File: src/rtl/cadence_pkg.sv
// Shared constants, counter-width helper and cadence arithmetic for the pedal-cadence front end.
// The CAD_SMOOTH_EN build option in cadence_meas selects cad_smooth instead of the raw window count.
package cadence_pkg;

    localparam int CAD_W   = 5;
    localparam int CAD_MAX = 31;
    localparam logic [CAD_W-1:0] CAD_MAX_V = 5'(CAD_MAX);

    localparam int FILT_CYC_DEF  = 512;
    localparam int WIN_CYC_DEF   = 4194304;
    localparam int STALL_CYC_DEF = 16777216;

    function automatic int cnt_w(input int n);
        return (n > 1) ? $clog2(n) : 1;
    endfunction

    localparam int FILT_W_DEF  = cnt_w(FILT_CYC_DEF);
    localparam int WIN_W_DEF   = cnt_w(WIN_CYC_DEF);
    localparam int STALL_W_DEF = cnt_w(STALL_CYC_DEF + 1);

    function automatic logic [CAD_W-1:0] cad_sat(input logic [CAD_W:0] v);
        return (v > {1'b0, CAD_MAX_V}) ? CAD_MAX_V : v[CAD_W-1:0];
    endfunction

    // Weighted 3:1 running average, rounded; 7 bits hold 3*31+31+2 without overflow.
    function automatic logic [CAD_W-1:0] cad_smooth(input logic [CAD_W-1:0] prev,
                                                    input logic [CAD_W-1:0] nw);
        logic [6:0] acc;
        acc = ({2'b00, prev} * 7'd3) + {2'b00, nw} + 7'd2;
        return acc[6:2];
    endfunction

endpackage

File: src/rtl/cad_sync_filt.sv
// Two-flop synchronizer and debounce filter for the raw pedal-magnet input.
// filt follows the synchronized input only after it has differed for FILT_CYC consecutive cycles.
module cad_sync_filt
    import cadence_pkg::*;
#(
    parameter int FILT_CYC = FILT_CYC_DEF
) (
    input  logic clk,
    input  logic rst,
    input  logic raw,
    output logic filt
);

    localparam int FW = cnt_w(FILT_CYC);
    localparam logic [FW-1:0] FILT_LAST = FW'(FILT_CYC - 1);

    logic          sync1_q, sync1_d;
    logic          sync_q, sync_d;
    logic          filt_q, filt_d;
    logic [FW-1:0] filt_cnt_q, filt_cnt_d;

    always_comb begin
        sync1_d    = raw;
        sync_d     = sync1_q;
        filt_d     = filt_q;
        filt_cnt_d = '0;
        if (sync_q != filt_q) begin
            if (filt_cnt_q == FILT_LAST) begin
                filt_d = sync_q;
            end else begin
                filt_cnt_d = filt_cnt_q + 1'b1;
            end
        end
    end

    always_ff @(posedge clk or posedge rst) begin
        if (rst) begin
            sync1_q    <= 1'b0;
            sync_q     <= 1'b0;
            filt_q     <= 1'b0;
            filt_cnt_q <= '0;
        end else begin
            sync1_q    <= sync1_d;
            sync_q     <= sync_d;
            filt_q     <= filt_d;
            filt_cnt_q <= filt_cnt_d;
        end
    end

    assign filt = filt_q;

endmodule

File: src/rtl/cadence_meas.sv
// Pedal-cadence front end: filtered rising edges counted per window, plus a stall detector.
// Define CAD_SMOOTH_EN to low-pass the cadence output across windows instead of reporting raw counts.
module cadence_meas
    import cadence_pkg::*;
#(
    parameter int FILT_CYC  = FILT_CYC_DEF,
    parameter int WIN_CYC   = WIN_CYC_DEF,
    parameter int STALL_CYC = STALL_CYC_DEF
) (
    input  logic             clk,
    input  logic             rst,
    input  logic             cadence_raw,
    output logic [CAD_W-1:0] cadence,
    output logic             cadence_vld,
    output logic             not_pedaling
);

    localparam int WW = cnt_w(WIN_CYC);
    localparam int SW = cnt_w(STALL_CYC + 1);
    localparam logic [WW-1:0] WIN_LAST  = WW'(WIN_CYC - 1);
    localparam logic [SW-1:0] STALL_MAX = SW'(STALL_CYC);

    logic             cad_filt;
    logic             cad_filt_q, cad_filt_d;
    logic             rise;
    logic             win_end;
    logic [CAD_W:0]   edge_sum;
    logic [CAD_W-1:0] new_cad;

    logic [WW-1:0]    win_cnt_q, win_cnt_d;
    logic [CAD_W-1:0] edge_cnt_q, edge_cnt_d;
    logic [CAD_W-1:0] cadence_q, cadence_d;
    logic             cadence_vld_q, cadence_vld_d;
    logic [SW-1:0]    stall_cnt_q, stall_cnt_d;
    logic             not_pedaling_q, not_pedaling_d;

    cad_sync_filt #(
        .FILT_CYC(FILT_CYC)
    ) u_sync_filt (
        .clk (clk),
        .rst (rst),
        .raw (cadence_raw),
        .filt(cad_filt)
    );

    always_comb begin
        cad_filt_d = cad_filt;
        rise       = cad_filt & ~cad_filt_q;
        win_end    = (win_cnt_q == WIN_LAST);
        win_cnt_d  = win_end ? '0 : win_cnt_q + 1'b1;

        // A rise on the terminal cycle still belongs to the closing window.
        edge_sum   = {1'b0, edge_cnt_q} + {{CAD_W{1'b0}}, rise};
        new_cad    = cad_sat(edge_sum);
        edge_cnt_d = win_end ? '0 : new_cad;

        cadence_d     = cadence_q;
        cadence_vld_d = win_end;
        if (win_end) begin
`ifdef CAD_SMOOTH_EN
            cadence_d = cad_smooth(cadence_q, new_cad);
`else
            cadence_d = new_cad;
`endif
        end

        stall_cnt_d = stall_cnt_q;
        if (rise) begin
            stall_cnt_d = '0;
        end else if (stall_cnt_q != STALL_MAX) begin
            stall_cnt_d = stall_cnt_q + 1'b1;
        end

        // Rise has priority over a simultaneous stall threshold.
        not_pedaling_d = not_pedaling_q;
        if (rise) begin
            not_pedaling_d = 1'b0;
        end else if (stall_cnt_d == STALL_MAX) begin
            not_pedaling_d = 1'b1;
        end
    end

    always_ff @(posedge clk or posedge rst) begin
        if (rst) begin
            cad_filt_q     <= 1'b0;
            win_cnt_q      <= '0;
            edge_cnt_q     <= '0;
            cadence_q      <= '0;
            cadence_vld_q  <= 1'b0;
            stall_cnt_q    <= STALL_MAX;
            not_pedaling_q <= 1'b1;
        end else begin
            cad_filt_q     <= cad_filt_d;
            win_cnt_q      <= win_cnt_d;
            edge_cnt_q     <= edge_cnt_d;
            cadence_q      <= cadence_d;
            cadence_vld_q  <= cadence_vld_d;
            stall_cnt_q    <= stall_cnt_d;
            not_pedaling_q <= not_pedaling_d;
        end
    end

    assign cadence      = cadence_q;
    assign cadence_vld  = cadence_vld_q;
    assign not_pedaling = not_pedaling_q;

endmodule

File: config.mk
export PLATFORM = ihp-sg13g2
export DESIGN_NAME = cadence_meas
export DESIGN_NICKNAME = d
export VERILOG_FILES = /design/src/rtl/cadence_pkg.sv /design/src/rtl/cad_sync_filt.sv /design/src/rtl/cadence_meas.sv
export SDC_FILE = /design/constraint.sdc
export NUM_CORES = 1
export LEC_CHECK = 0
export ABC_CLOCK_PERIOD_IN_PS = 1900
export BUFFER_PORTS_ARGS = -buffer_cell sg13g2_buf_4
export CAP_MARGIN = 20
export CORE_MARGIN = 20
export CORE_UTILIZATION = 60
export CTS_CLUSTER_SIZE = 8
export DETAILED_ROUTE_END_ITERATION = 7
export PLACE_DENSITY = 0.79
export SYNTH_ARGS = -nofsm -noshare
export SYNTH_HDL_FRONTEND = slang
export SYNTH_SLANG_ARGS = --single-unit
File: constraint.sdc
create_clock -name clk -period 1.9 [get_ports clk]
set_input_delay 0.095 -clock clk [delete_from_list [all_inputs] [get_ports clk]]
set_output_delay 0.095 -clock clk [all_outputs]
set_load 0.01 [all_outputs]
After elaboration in Yosys (flattened, before gate mapping)
Cells that the tools add are included.
{ "totals": {"regBits": 72, "latchBits": 0, "mem_bits_rw": 0, "romBits": 0, "out_inout_bits": 7, "elab_cells": 34, "memories": 0} }
{ "classes": {"add_sub_neg": 4, "n_mul": 0, "div": 0, "n_lt_le_gt_ge": 1, "n_eq_ne": 5, "shifts": 0, "muxes": 9, "n_bitwise": 2, "n_reduce_logical": 2} }
{ "ops": {"columns": ["cell", "n"], "rows": [
  ["$mux 25", 2],
  ["$add 25x1->25 const B", 1],
  ["$eq 25x25->1 const B", 1],
  ["$ne 25x25->1 const B", 1],
  ["$add 22x1->22 const B", 1],
  ["$eq 22x22->1 const B", 1],
  ["$mux 22", 1],
  ["$mux 9", 2],
  ["$mux 5", 2],
  ["$add 9x1->9 const B", 1],
  ["$eq 9x9->1 const B", 1],
  ["$add 5x1->6", 1],
  ["$gt 6x5->1 const B", 1],
  ["$mux 1", 2],
  ["$reduce_and 2->1", 1],
  ["$reduce_bool 2->1", 1],
  ["$and 1x1->1", 1],
  ["$ne 1x1->1", 1],
  ["$not 1->1", 1]
]} }

Logic depth before layout (Yosys ltp)
Gate-level depths: netlist of run 1.
{ "depth": {"ltp_word": 6, "ltp_mapped": 7, "mapped_depth_nobuf": 6} }

Hierarchy
From an unflattened synthesis of run 1, not the netlist that was laid out.
{ "unflattened": {"cells_unflattened": 327, "hier_area_um2": 6179.8} }
{ "modules_own_cells": {"columns": ["mod", "instances", "cells_per_inst", "area_per_inst_um2"], "rows": [
  ["cadence_meas", 1, 279, 5225.4],
  ["cad_sync_filt", 1, 48, 954.4]
]} }

Worst setup path before layout of run 1
OpenSTA, ideal clock, no wires.
{ "synth_path": {"kind": "register to register", "start": "register stall_cnt_q[1]", "end": "register not_pedaling_q (netlist: not_pedaling)", "setup_ns": 0.131, "t_arrival_ns": 1.305, "path_slack_ns": 0.464, "path_stages_with_launch": 7, "path_buffers": 0, "synth_period_minus_slack_ns": 1.436, "path_cell_list": "dfrbpq_1 and4_2 nand4_1 nor4_1 and3_1 or4_1 a22oi_1"} }
{ "synth_between": {"elab_chain_len": 5, "word_cells_on_any_way": 6, "classes_between": "add/sub (1); eq/ne (2); mux (2); reduce/logical (1)"} }
{ "synth_lines": {"columns": ["item", "line", "text"], "rows": [
  ["start, declared", "cadence_meas.sv:34", "logic [SW-1:0] stall_cnt_q, stall_cnt_d;"],
  ["start signal, assigned", "cadence_meas.sv:98", "stall_cnt_q <= stall_cnt_d;"],
  ["$add 25x1->25 or $ne 25x25->1 (tied branches)", "cadence_meas.sv:71, cadence_meas.sv:70", null],
  ["$mux 25 (*)", "cadence_meas.sv:70", "end else if (stall_cnt_q != STALL_MAX) begin"],
  ["$mux 25 (*)", "cadence_meas.sv:68", "if (rise) begin"],
  ["$eq 25x25->1 (*)", "cadence_meas.sv:78", "end else if (stall_cnt_d == STALL_MAX) begin"],
  ["$reduce_bool 2->1 (no line) (*)", null, null],
  ["end signal, assigned", "cadence_meas.sv:99", "not_pedaling_q <= not_pedaling_d;"],
  ["end, declared", "cadence_meas.sv:35", "logic not_pedaling_q, not_pedaling_d;"]
]} }
Every way passes the cells marked *; elsewhere a longest branch is shown, timed or not.
A chain may end at the register's enable or synchronous reset.

Final worst setup path of run 1
{ "layout_path": {"start": "register win_cnt_q[0]", "end": "register cadence_q[2] (netlist: cadence[2])"} }
{ "layout_between": {"elab_chain_len": 1} }
{ "layout_lines": {"columns": ["item", "line", "text"], "rows": [
  ["start, declared", "cadence_meas.sv:30", "logic [WW-1:0] win_cnt_q, win_cnt_d;"],
  ["start signal, assigned", "cadence_meas.sv:94", "win_cnt_q <= win_cnt_d;"],
  ["$eq 22x22->1", "cadence_meas.sv:49", "win_end = (win_cnt_q == WIN_LAST);"],
  ["end signal, assigned", "cadence_meas.sv:96", "cadence_q <= cadence_d;"],
  ["end, declared", "cadence_meas.sv:32", "logic [CAD_W-1:0] cadence_q, cadence_d;"]
]} }
No other way between the ends.

==> impl_metrics.json, run 1 <==
{
  "metal3WireLength_mm": 3.41,
  "tritoncts": "built",
  "drt_drc_violations_left": 0,
  "yosys_warnings": 1,
  "grt_start_max_net_pins": 17,
  "avgViaCountPerCell": 6.46,
  "ant_nets": 0,
  "power.share.switching_pct": 13.7,
  "grt_setup_unrepaired": "false",
  "total_cts_buffers": 17,
  "floorplan.die.height_um": 140,
  "status": "complete, but fails checks",
  "pwr-share-clk_pct": 33.4,
  "tap-cell-count": 0,
  "synth.cell_area_mm2": 0.00598,
  "placeableCoreArea_mm2": 0.00939,
  "synth-seq-cells": 72,
  "routed_wl_mm": 8.24,
  "endpoint_kind": "register",
  "groute.usage.overall_pct": 6.18,
  "hp-class": "in -> async",
  "grt.overflow.total": 0,
  "synth_sequential_area_ratio_pct": 58.9,
  "worst-setup-path-type": "reg -> reg",
  "synthCells": 317,
  "timing.critical_path.from_type": "register",
  "totalNegativeSetupSlack_ps": 0,
  "syn_area_per_cell_um2": 18.9,
  "static-leakage-power_nw": 213,
  "internal-power_w": 0.00270,
  "drv_fanout": 1,
  "rows": 25,
  "critical_path.max_fanout": 8,
  "setup_viol": 0,
  "final_layout_size_suffix_gt1_share_pct": 7.80,
  "pwr-share-comb_pct": 1.1,
  "finClkSkew_ps": 5.79,
  "clk_transition_reported_paths_ps": 30,
  "port_buffers": 9,
  "initial_antenna_violation_count": 0,
  "vdd_ir_drop_max_v": 0.00476,
  "dr_wl_metal4_um": 317,
  "worstSkewPairLatency_ps": 330,
  "period_share_pct": 82.5,
  "worst_slew_margin_rel_pct": 87.8,
  "worst_slew_pin_slew_ps": 307,
  "critPathArrivalTime_ps": 1760,
  "layout-area-overhead-vs-synth_pct": 12.1,
  "gp_congestion": 0.462,
  "route.detailed.wl_per_inst_um": 22.1,
  "floorplan.initialDensity_pct": 63.7,
  "detail_route.first_pass.iterations": 4,
  "power_per_cell_area_mw_per_mm2": 467,
  "failed_checks": "max-fanout violations",
  "layout.nets": 369,
  "fmaxAchievable_mhz": 638,
  "time_the_worst_path_needs_with_i_o_delays_and_setup_ps": 1570,
  "worst_path_required_time_ps": 2100,
  "detailedPlacementHpwl_mm": 5.81,
  "grt_pass1_vias": 2416,
  "power_switching_w": 0.000428,
  "synth.lib_cells_used.distinct": 30,
  "dieArea_mm2": 0.0196,
  "post_cts.repair.setup_buffers": 0,
  "drt-metal2-wl_mm": 4.48,
  "layout_setup_ws_ps": 332,
  "syn_nets": 320,
  "hold_violations": 0,
  "pre_cts_ws_ps": 365,
  "route.vias.total": 2404,
  "final_max_slew_viol_count": 0,
  "initialDrtViolationCount": 146,
  "grt_first_pass_wirelength_mm": 13.9,
  "cts.sinks": 72,
  "cts_h_tree_depth": 4,
  "ios": 10,
  "max-cap-violations": 0,
  "die_outline_width_um": 140,
  "register_share_of_total_power_pct": 65.5,
  "max-clock-path-buffers": 2,
  "n_antenna_cell": 0,
  "clockRootBuffer": "sg13g2_buf_4"
}
==> cell families after synthesis <==
family	after synthesis	share of synthesized area, %
simple gates	151	22.6
flops	72	58.9
xor+xnor	53	12.9
compound gates	21	3.42
buf+inv	19	1.88
mux	1	0.303
==> final cells by class <==
cell class | count | area (µm²)
multi-input combinational | 226 | 2340
timing repair buffer | 34 | 321
clock buffer | 17 | 392
inverter | 15 | 81.6
sequential | 72 | 3530
clock inverter | 8 | 43.5
fill | 389 | 2680
==> registers in the layout, summed over array words and instances, names as in the netlist <==
name and flops:
u_sync_filt.filt_cnt_q 9, stall_cnt_q 25, u_sync_filt.filt 1, cadence_vld 1, cadence 5, u_sync_filt.sync_q 1
not_pedaling 1, edge_cnt_q 5, win_cnt_q 22, u_sync_filt.sync1_q 1, cad_filt_q 1
==> power groups by stage <==
stage | clock network [W] | logic, W | registers (W)
after CTS | 0.00107 | 0.0000350 | 0.00205
final | 0.00105 | 0.0000343 | 0.00205
after global placement | 0 | 0.0000323 | 0.00207
after floorplan | 0 | 0.0000193 | 0.00207
after global routing | 0.00113 | 0.0000382 | 0.00205
after detailed placement | 0 | 0.0000334 | 0.00207
==> worst max-delay path, stage by stage, from the launching register on <==
cell and delay (ps):
sg13g2_dfrbpq_1 250, sg13g2_and4_1 210, sg13g2_nand4_1 290, sg13g2_nor2_1 150, sg13g2_nand4_1 230, sg13g2_buf_1 180
sg13g2_o21ai_1 120
==> layout by cell type (no fill, tap or decap), drive strengths merged, types with 4 or more instances in the layout <==
cell	instances
nor2	49
and3	6
inv	23
buf	50
o21ai	13
and2	6
nand4	17
nor4	10
and4	4
xnor2	29
nand2	31
xor2	24
nor3	6
nand3	12
dfrbpq	72
==> cells in the mapped netlist <==
cell / instances / area (µm²)
sg13g2_a21oi_1: 3 / 27.2
sg13g2_inv_1: 15 / 81.6
sg13g2_o21ai_1: 13 / 118
sg13g2_nand2_1: 31 / 225
sg13g2_nor2_1: 49 / 356
sg13g2_xor2_1: 24 / 348
sg13g2_and2_1: 6 / 54.4
sg13g2_nand3_1: 12 / 109
sg13g2_buf_2: 1 / 9.07
sg13g2_nor4_2: 1 / 21.8
sg13g2_a22oi_1: 3 / 32.5
sg13g2_nor4_1: 9 / 98.0
sg13g2_dfrbpq_1: 72 / 3530
sg13g2_nand3b_1: 2 / 25.4
sg13g2_or3_2: 1 / 14.5
sg13g2_or2_1: 1 / 9.07
sg13g2_xnor2_1: 29 / 421
sg13g2_and4_1: 3 / 43.5
sg13g2_a221oi_1: 1 / 14.5
sg13g2_nor2b_1: 3 / 27.2
sg13g2_nand4_1: 17 / 185
sg13g2_buf_1: 3 / 21.8
sg13g2_or4_1: 1 / 14.5
sg13g2_or3_1: 1 / 12.7
sg13g2_mux2_1: 1 / 18.1
sg13g2_nor3_1: 6 / 54.4
sg13g2_and4_2: 1 / 16.3
sg13g2_nand2b_1: 1 / 9.07
sg13g2_and3_1: 6 / 76.2
sg13g2_a21o_1: 1 / 12.7
==> repair_timing <==
action	4_1_cts	5_1_grt
hold buffers	1	0
endpoints found under the hold margin	1	0
gates resized for setup	0	0
==> through the flow <==
step           utilization (%)  cells  cell area (µm²)  hold slack, ps  total power (W)
3_3_place_gp              66.6    346             6260             186          0.00210
4_1_cts                   71.5    372             6710            74.7          0.00316
5_1_grt                   71.5    372             6710            80.3          0.00322
6_report                  71.5    372             6710            83.4          0.00313
2_1_floorplan                -    317             5980             127          0.00209
3_5_place_dp              66.6    346             6260             187          0.00210
==> path summary, 6_finish.rpt <==
kind	startpoint	endpoint	slack (ps)	cells past startpoint
max in group asynchronous	rst	stall_cnt_q[1]$_DFF_PP0_	1310	4
worst max register to register	win_cnt_q[0]$_DFF_PP0_	cadence[2]$_DFFE_PP0P_	330	6
worst min-delay path	rst	u_sync_filt.filt_cnt_q[2]$_DFF_PP0_	80	2
worst min register to register	u_sync_filt.sync1_q$_DFF_PP0_	u_sync_filt.sync_q$_DFF_PP0_	200	0
min in group clk	u_sync_filt.sync1_q$_DFF_PP0_	u_sync_filt.sync_q$_DFF_PP0_	200	0
worst max-delay path	win_cnt_q[0]$_DFF_PP0_	cadence[2]$_DFFE_PP0P_	330	6
==> layer usage <==
| metal | up-vias | global-route usage [%] | share of wire (%) |
|---|---|---|---|
| Metal1 | 1237 | - | - |
| Metal2 | 1103 | 16.3 | 54 |
| Metal3 | 59 | 9.19 | 41 |
| Metal4 | 5 | 0.0955 | 3.8 |
| Metal5 | - | 0 | 0.33 |
Note: power is estimated with default switching activity, not from simulation.
==> run 2: changes to the inputs <==
Settings changed: ABC_CLOCK_PERIOD_IN_PS 1900 to 1500.
Clock period 1.9 ns to 1.5 ns, I/O delays scaled along.
==> run 2 against run 1 <==
The run still ends with max-fanout violations unresolved. Sequential cell count did not move. Total power grew 26%. Cell count up 4.0%. Clock skew shrank 1.8 ps. Utilization is 2.0 points higher. Via count decreased by 4.0%. Clock-buffer cell count unchanged. Critical path depth rose by 2. Setup slack got worse by 230 ps. Maximum frequency is 12% higher. Clock power grew 26%. Sequential power grew 27%. Critical endpoint is now not_pedaling$_DFFE_PP1P_.
==> impl_metrics.json, run 2 (synthesized netlist as in run 1, its figures left out) <==
{
  "drt_drc_violations_left": 0,
  "critPathBufInv": 2,
  "mostFrequentLayoutCells": "sg13g2_dfrbpq_1 (72), sg13g2_nor2_1 (49), sg13g2_buf_1 (36), sg13g2_nand2_1 (31), sg13g2_xnor2_1 (29)",
  "finClkSkew_ps": 3.96,
  "floorplan.die.height_um": 140,
  "metal3WireLength_mm": 3.29,
  "endpoint_kind": "register",
  "layout-area-overhead-vs-synth_pct": 15.3,
  "max-clock-path-buffers": 2,
  "power_per_cell_area_mw_per_mm2": 573,
  "rows": 25,
  "grt_start_max_net_pins": 17,
  "worstSkewPairLatency_ps": 330,
  "post-layout-total-power_w": 0.00396,
  "hp-class": "reg -> reg",
  "detail_route.first_pass.iterations": 4,
  "groute.usage.overall_pct": 5.97,
  "floorplan.initialDensity_pct": 63.7,
  "grt.overflow.total": 0,
  "n_antenna_cell": 0,
  "cts.sinks": 72,
  "layout.nets": 384,
  "routed_wl_mm": 8.18,
  "grt_pass1_vias": 2347,
  "max_flop_register": "stall_cnt_q",
  "drv_fanout": 1,
  "largest_register_ff_count": 25,
  "tritoncts": "built",
  "final_max_slew_viol_count": 0,
  "grt_setup_unrepaired": "false",
  "static-leakage-power_nw": 203,
  "worst-setup-path-type": "reg -> reg",
  "worst_slew_pin_slew_ps": 277,
  "top_regs": "stall_cnt_q x25, win_cnt_q x22, u_sync_filt.filt_cnt_q x9",
  "worst_path_required_time_ps": 1700,
  "total_cts_buffers": 17,
  "critical-path-slowest-cell": "sg13g2_dfrbpq_1",
  "status": "complete, but fails checks",
  "cpPeakStageDelay_ps": 220,
  "clk_transition_reported_paths_ps": 30,
  "initialDrtViolationCount": 142,
  "final_common_cell": "sg13g2_dfrbpq_1",
  "dieArea_mm2": 0.0196,
  "failed_checks": "max-fanout violations",
  "ios": 10,
  "worst_slew_margin_rel_pct": 88.9,
  "gp_congestion": 0.466,
  "critical_path.max_fanout": 4,
  "num-fill-cells": 387,
  "tap-cell-count": 0,
  "dr_wl_metal4_um": 104,
  "ant_nets": 0,
  "period_share_pct": 92.9,
  "route.detailed.wl_per_inst_um": 21.1,
  "route.vias.total": 2309,
  "final_layout_size_suffix_gt1_share_pct": 9.82,
  "max-cap-violations": 0,
  "totalNegativeSetupSlack_ps": 0,
  "detailedPlacementHpwl_mm": 5.92,
  "layout.core_utilization_pct": 73.5,
  "cp_cell_sequence": "and4_1, nand4_1, buf_4, buf_1, or3_2, a221oi_1, nor4_2, a22oi_1",
  "grt_first_pass_wirelength_mm": 13.3,
  "vdd_ir_drop_max_v": 0.00332,
  "avgViaCountPerCell": 5.97,
  "critPathArrivalTime_ps": 1590,
  "initial_antenna_violation_count": 0,
  "setup_viol": 0,
  "die_outline_width_um": 140,
  "hold_violations": 0,
  "port_buffers": 9,
  "cts_h_tree_depth": 4,
  "clockRootBuffer": "sg13g2_buf_4",
  "critical-path-top-delay-family": "simple AND/OR/NAND/NOR gates",
  "fmaxAchievable_mhz": 717,
  "drt-metal2-wl_mm": 4.78,
  "placeableCoreArea_mm2": 0.00939,
  "time_the_worst_path_needs_with_i_o_delays_and_setup_ps": 1390,
  "timing.critical_path.from_type": "register"
}
==> run 2: path summary, 6_finish.rpt <==
kind                                                from  slack [ps]  cells after the start                           end
setup / recovery                stall_cnt_q[9]$_DFF_PP0_         110                      8      not_pedaling$_DFFE_PP1P_
hold / removal             u_sync_filt.sync1_q$_DFF_PP0_         190                      0  u_sync_filt.sync_q$_DFF_PP0_
setup reg to reg                stall_cnt_q[9]$_DFF_PP0_         110                      8      not_pedaling$_DFFE_PP1P_
hold reg to reg            u_sync_filt.sync1_q$_DFF_PP0_         190                      0  u_sync_filt.sync_q$_DFF_PP0_
max in group asynchronous                            rst         670                      5      stall_cnt_q[5]$_DFF_PP0_
min in group asynchronous                            rst         350                      3  u_sync_filt.sync_q$_DFF_PP0_
==> run 2: routing by layer <==
layer   up-vias  share of wire, %  global-route usage [%]
Metal2     1011                58                    15.7
Metal3       23                40                    9.05
Metal1     1275                 -                       -
Metal4        0               1.3                       0
Metal5        -                 0                       0
==> run 2: layout make-up <==
type / count / area, µm² / share of cell area, %
Sequential cell: 72 / 3530 / 51.1
Multi-Input combinational cell: 226 / 2410 / 34.9
Timing Repair Buffer: 49 / 448 / 6.49
Clock buffer: 17 / 392 / 5.68
Inverter: 15 / 83.5 / 1.21
Clock inverter: 8 / 43.5 / 0.631
==> run 2: through the flow <==
step	worst slack (ps)	cell area, µm²	instances	hold slack, ps
final	106	6900	387	192
after floorplan	64.1	5990	317	107
after global routing	15.5	6900	387	200
after global placement	116	6330	356	167
after CTS	39.7	6800	383	193
after detailed placement	55.4	6330	356	168
==> run 2: worst register-to-register path, stage delays in order (launching register included) <==
cell	delay, ps
sg13g2_dfrbpq_1	220
sg13g2_and4_1	190
sg13g2_nand4_1	120
sg13g2_buf_4	120
sg13g2_buf_1	110
sg13g2_or3_2	190
sg13g2_a221oi_1	170
sg13g2_nor4_2	80
sg13g2_a22oi_1	70
==> run 2: timing repair <==
| action | 4_1_cts | 5_1_grt |
|---|---|---|
| endpoints found under the setup margin | 0 | 9 |
| hold endpoints to repair | 2 | 0 |
| setup buffers | 0 | 4 |
| hold buffers | 2 | 0 |
| gates resized for setup | 0 | 6 |
==> run 2: power by group <==
| part | switching [W] | internal (W) |
|---|---|---|
| clock network | 0.000498 | 0.000818 |
| registers | 0.00000382 | 0.00259 |
| logic | 0.0000298 | 0.0000143 |
==> run 3: changes to the inputs <==
Settings changed: ABC_AREA from default to 1, CORE_UTILIZATION 60 to 62, CTS_BUF_LIST from default to sg13g2_buf_4, CTS_CLUSTER_DIAMETER from default to 50, PLACE_DENSITY 0.79 to 0.81.
==> run 3 against run 2 <==
Largest power group unchanged. Via count is 39% higher. Design area is 10% higher. Clock skew is 6.8 ps higher. Highest routed layer is now Metal5. Area after synthesis is 0.82% lower. Clock-buffer cell count stayed put. Synthesized cell count is 14% higher. Sequential cell count stayed put. The run ends with max-fanout violations, negative setup slack unresolved. Routed wire length is 53% higher. Die area is 2.9% lower. Critical path type unchanged.
==> impl_metrics.json, run 3 <==
{
  "status": "complete, but fails checks",
  "failed_checks": "max-fanout violations, negative setup slack",
  "n_antenna_cell": 0,
  "worst_slew_margin_rel_pct": 90.3,
  "worst_slew_pin_slew_ps": 243,
  "drt-metal2-wl_mm": 6.70,
  "port_buffers": 9,
  "placeableCoreArea_mm2": 0.00921,
  "top_regs": "stall_cnt_q x25, win_cnt_q x22, u_sync_filt.filt_cnt_q x9",
  "hold_violations": 0,
  "cts.sinks": 72,
  "tap-cell-count": 0,
  "clk_transition_reported_paths_ps": 50,
  "ys_top_cells_by_count": "sg13g2_dfrbpq_1 (72), sg13g2_inv_1 (62), sg13g2_nand2_1 (52)",
  "grt_first_pass_wirelength_mm": 19.6,
  "final_max_slew_viol_count": 0,
  "initial_antenna_violation_count": 0,
  "route.vias.total": 3204,
  "synth.cell_area_mm2": 0.00593,
  "floorplan.initialDensity_pct": 64.5,
  "post-layout-total-power_w": 0.00354,
  "mostFrequentLayoutCells": "sg13g2_buf_1 (131), sg13g2_dfrbpq_1 (70), sg13g2_inv_1 (64), sg13g2_nand2_1 (45), sg13g2_nor2_1 (36)",
  "detail_route.first_pass.iterations": 4,
  "timing.critical_path.from_type": "register",
  "multi_input_comb_area_mm2": 0.00217,
  "final_common_cell": "sg13g2_buf_1",
  "floorplan.die.height_um": 138,
  "dpl_cell_area_mm2": 0.00683,
  "crit-reg2reg-capture": "cadence[0]$_DFFE_PP0P_",
  "cts_h_tree_depth": 4,
  "initialDrtViolationCount": 188,
  "max-clock-path-buffers": 2,
  "final_layout_size_suffix_gt1_share_pct": 16.6,
  "drv_fanout": 1,
  "grt_start_max_net_pins": 17,
  "static-leakage-power_nw": 160,
  "regToRegSetupSlack_ps": -580,
  "clockRootBuffer": "sg13g2_buf_4",
  "syn_nets": 364,
  "final_area_mm2": 0.00761,
  "synth-seq-cells": 72,
  "layout.nets": 533,
  "tritoncts": "built",
  "critPathArrivalTime_ps": 2230,
  "hp-class": "in -> async",
  "hold_ws_ps": 26.4,
  "max_flop_register": "stall_cnt_q",
  "synth_sequential_area_ratio_pct": 59.4,
  "worst-setup-path-type": "reg -> reg",
  "dieArea_mm2": 0.0190,
  "routed_wl_mm": 12.5,
  "dr_wl_metal4_mm": 1.65,
  "synthCells": 361,
  "detailedPlacementHpwl_mm": 7.20,
  "yosys.cell_count.top_type": "sg13g2_dfrbpq_1",
  "vdd_ir_drop_max_v": 0.00560,
  "power_per_cell_area_mw_per_mm2": 465,
  "finClkSkew_ps": 10.7,
  "grt.overflow.total": 0,
  "grt_setup_unrepaired": "true",
  "largest_register_ff_count": 25,
  "worstSkewPairLatency_ps": 290,
  "ys_dominant_reg_cell": "sg13g2_dfrbpq_1",
  "post-synth-top-area-fraction_pct": 59.4,
  "num-fill-cells": 301,
  "time_the_worst_path_needs_with_i_o_delays_and_setup_ps": 2080,
  "drt_drc_violations_left": 0,
  "ios": 10,
  "layout.core_utilization_pct": 82.6,
  "total_cts_buffers": 17,
  "route.detailed.wl_per_inst_um": 23.3,
  "synth_top_area_cell": "sg13g2_dfrbpq_1",
  "ys_top_cells_by_area": "sg13g2_dfrbpq_1 (59%), sg13g2_nand2_1 (6.4%), sg13g2_inv_1 (5.7%), sg13g2_nor2_1 (5.4%), sg13g2_nor3_1 (4.1%)",
  "r2r.worst_path.cells": 21,
  "grt_pass1_vias": 3140,
  "syn_area_per_cell_um2": 16.4,
  "ant_nets": 0,
  "worst_path_required_time_ps": 1660,
  "fmaxAchievable_mhz": 482,
  "rows": 25,
  "avgViaCountPerCell": 5.98,
  "gp_congestion": 0.469,
  "layout-area-overhead-vs-synth_pct": 28.2,
  "regArea_mm2": 0.00353,
  "die_outline_width_um": 138,
  "layout_setup_ws_ps": -577,
  "worstReg2RegStart": "win_cnt_q[0]$_DFF_PP0_",
  "critical_path.max_fanout": 6,
  "yosys_warnings": 1,
  "synth.lib_cells_used.distinct": 23,
  "metal3WireLength_mm": 4.10,
  "max-cap-violations": 0,
  "endpoint_kind": "register",
  "groute.usage.overall_pct": 9.14,
  "setup_viol": 33,
  "period_share_pct": 138
}
==> run 3: cell count changes after synthesis, moves of 10 or more <==
cell,previous run,this run
sg13g2_inv_1,15,62
sg13g2_nand2_1,31,52
sg13g2_nor3_1,6,27
sg13g2_xnor2_1,29,9
sg13g2_xor2_1,24,9
sg13g2_nand3_1,12,22
==> run 3: worst max path at each step <==
stage / from / end / slack [ps] / cells past startpoint
final: win_cnt_q[0]$_DFF_PP0_ / cadence[0]$_DFFE_PP0P_ / -580 / 21
after detailed placement: stall_cnt_q[2]$_DFF_PP0_ / not_pedaling$_DFFE_PP1P_ / -360 / 17
after CTS: win_cnt_q[2]$_DFF_PP0_ / cadence[3]$_DFFE_PP0P_ / -380 / 18
after global placement: stall_cnt_q[2]$_DFF_PP0_ / not_pedaling$_DFFE_PP1P_ / -300 / 15
after global routing: win_cnt_q[0]$_DFF_PP0_ / cadence[0]$_DFFE_PP0P_ / -690 / 20
after floorplan: win_cnt_q[0]$_DFF_PP0_ / cadence[0]$_DFFE_PP0P_ / -610 / 19
==> run 3: through the flow <==
step | cells | worst slack (ps) | setup TNS [ps]
6_report | 536 | -577 | -10490
5_1_grt | 536 | -687 | -15110
4_1_cts | 563 | -376 | -7420
3_5_place_dp | 467 | -355 | -6070
3_3_place_gp | 467 | -297 | -3140
2_1_floorplan | 361 | -615 | -8600
==> run 3: cells by family (layout without fill, tap and decap cells) <==
family	after synthesis	after routing	synth area share, %
compound gates	16	16	2.51
xor+xnor	18	18	4.40
buf+inv	66	241	6.24
flops	72	72	59.4
mux	1	1	0.306
simple gates	188	188	27.1
==> run 3: timing repair <==
item,4_1_cts,5_1_grt
hold buffers,1,0
setup endpoints to repair,29,40
resized for setup,12,32
hold endpoints to repair,1,0
pin swaps,18,15
setup buffers,74,11
==> run 3: layout make-up <==
cell class                 instances  share of cell area (%)
multi-input combinational        223                    28.6
clock buffer                      17                    3.24
timing repair buffer             153                    16.4
inverter                          63                    4.82
sequential                        72                    46.4
clock inverter                     8                   0.572
==> run 3: where the power goes <==
| group | switching, W | internal [W] |
|---|---|---|
| sequential | 0.00000288 | 0.00258 |
| clock | 0.000479 | 0.000429 |
| combinational | 0.0000325 | 0.0000121 |
==> run 3: worst max-delay path: stages (launching register included) <==
cell and delay, ps:
sg13g2_dfrbpq_2 200, sg13g2_nand2_2 50, sg13g2_nor2b_2 70, sg13g2_nand2_2 70
sg13g2_nor2b_2 80, sg13g2_nand2_2 70, sg13g2_nor2b_2 80, sg13g2_nand2_2 70
sg13g2_nor2b_2 70, sg13g2_nand2_2 60, sg13g2_nor2b_2 70, sg13g2_nand3_1 120
sg13g2_nor2b_2 80, sg13g2_buf_1 90, sg13g2_nand2_2 60, sg13g2_nor2b_2 70
sg13g2_nand3_1 130, sg13g2_nor3_2 130, sg13g2_nand3_1 110, sg13g2_buf_4 130
sg13g2_nand2_1 50, sg13g2_nand2_1 80
==> run 3: metal layers <==
layer / global-route usage [%] / part of all wire (%) / vias up
Metal5: 0 / 0.36 / -
Metal4: 1.35 / 13 / 5
Metal3: 10.7 / 33 / 222
Metal2: 26.9 / 54 / 1432
Metal1: - / - / 1545
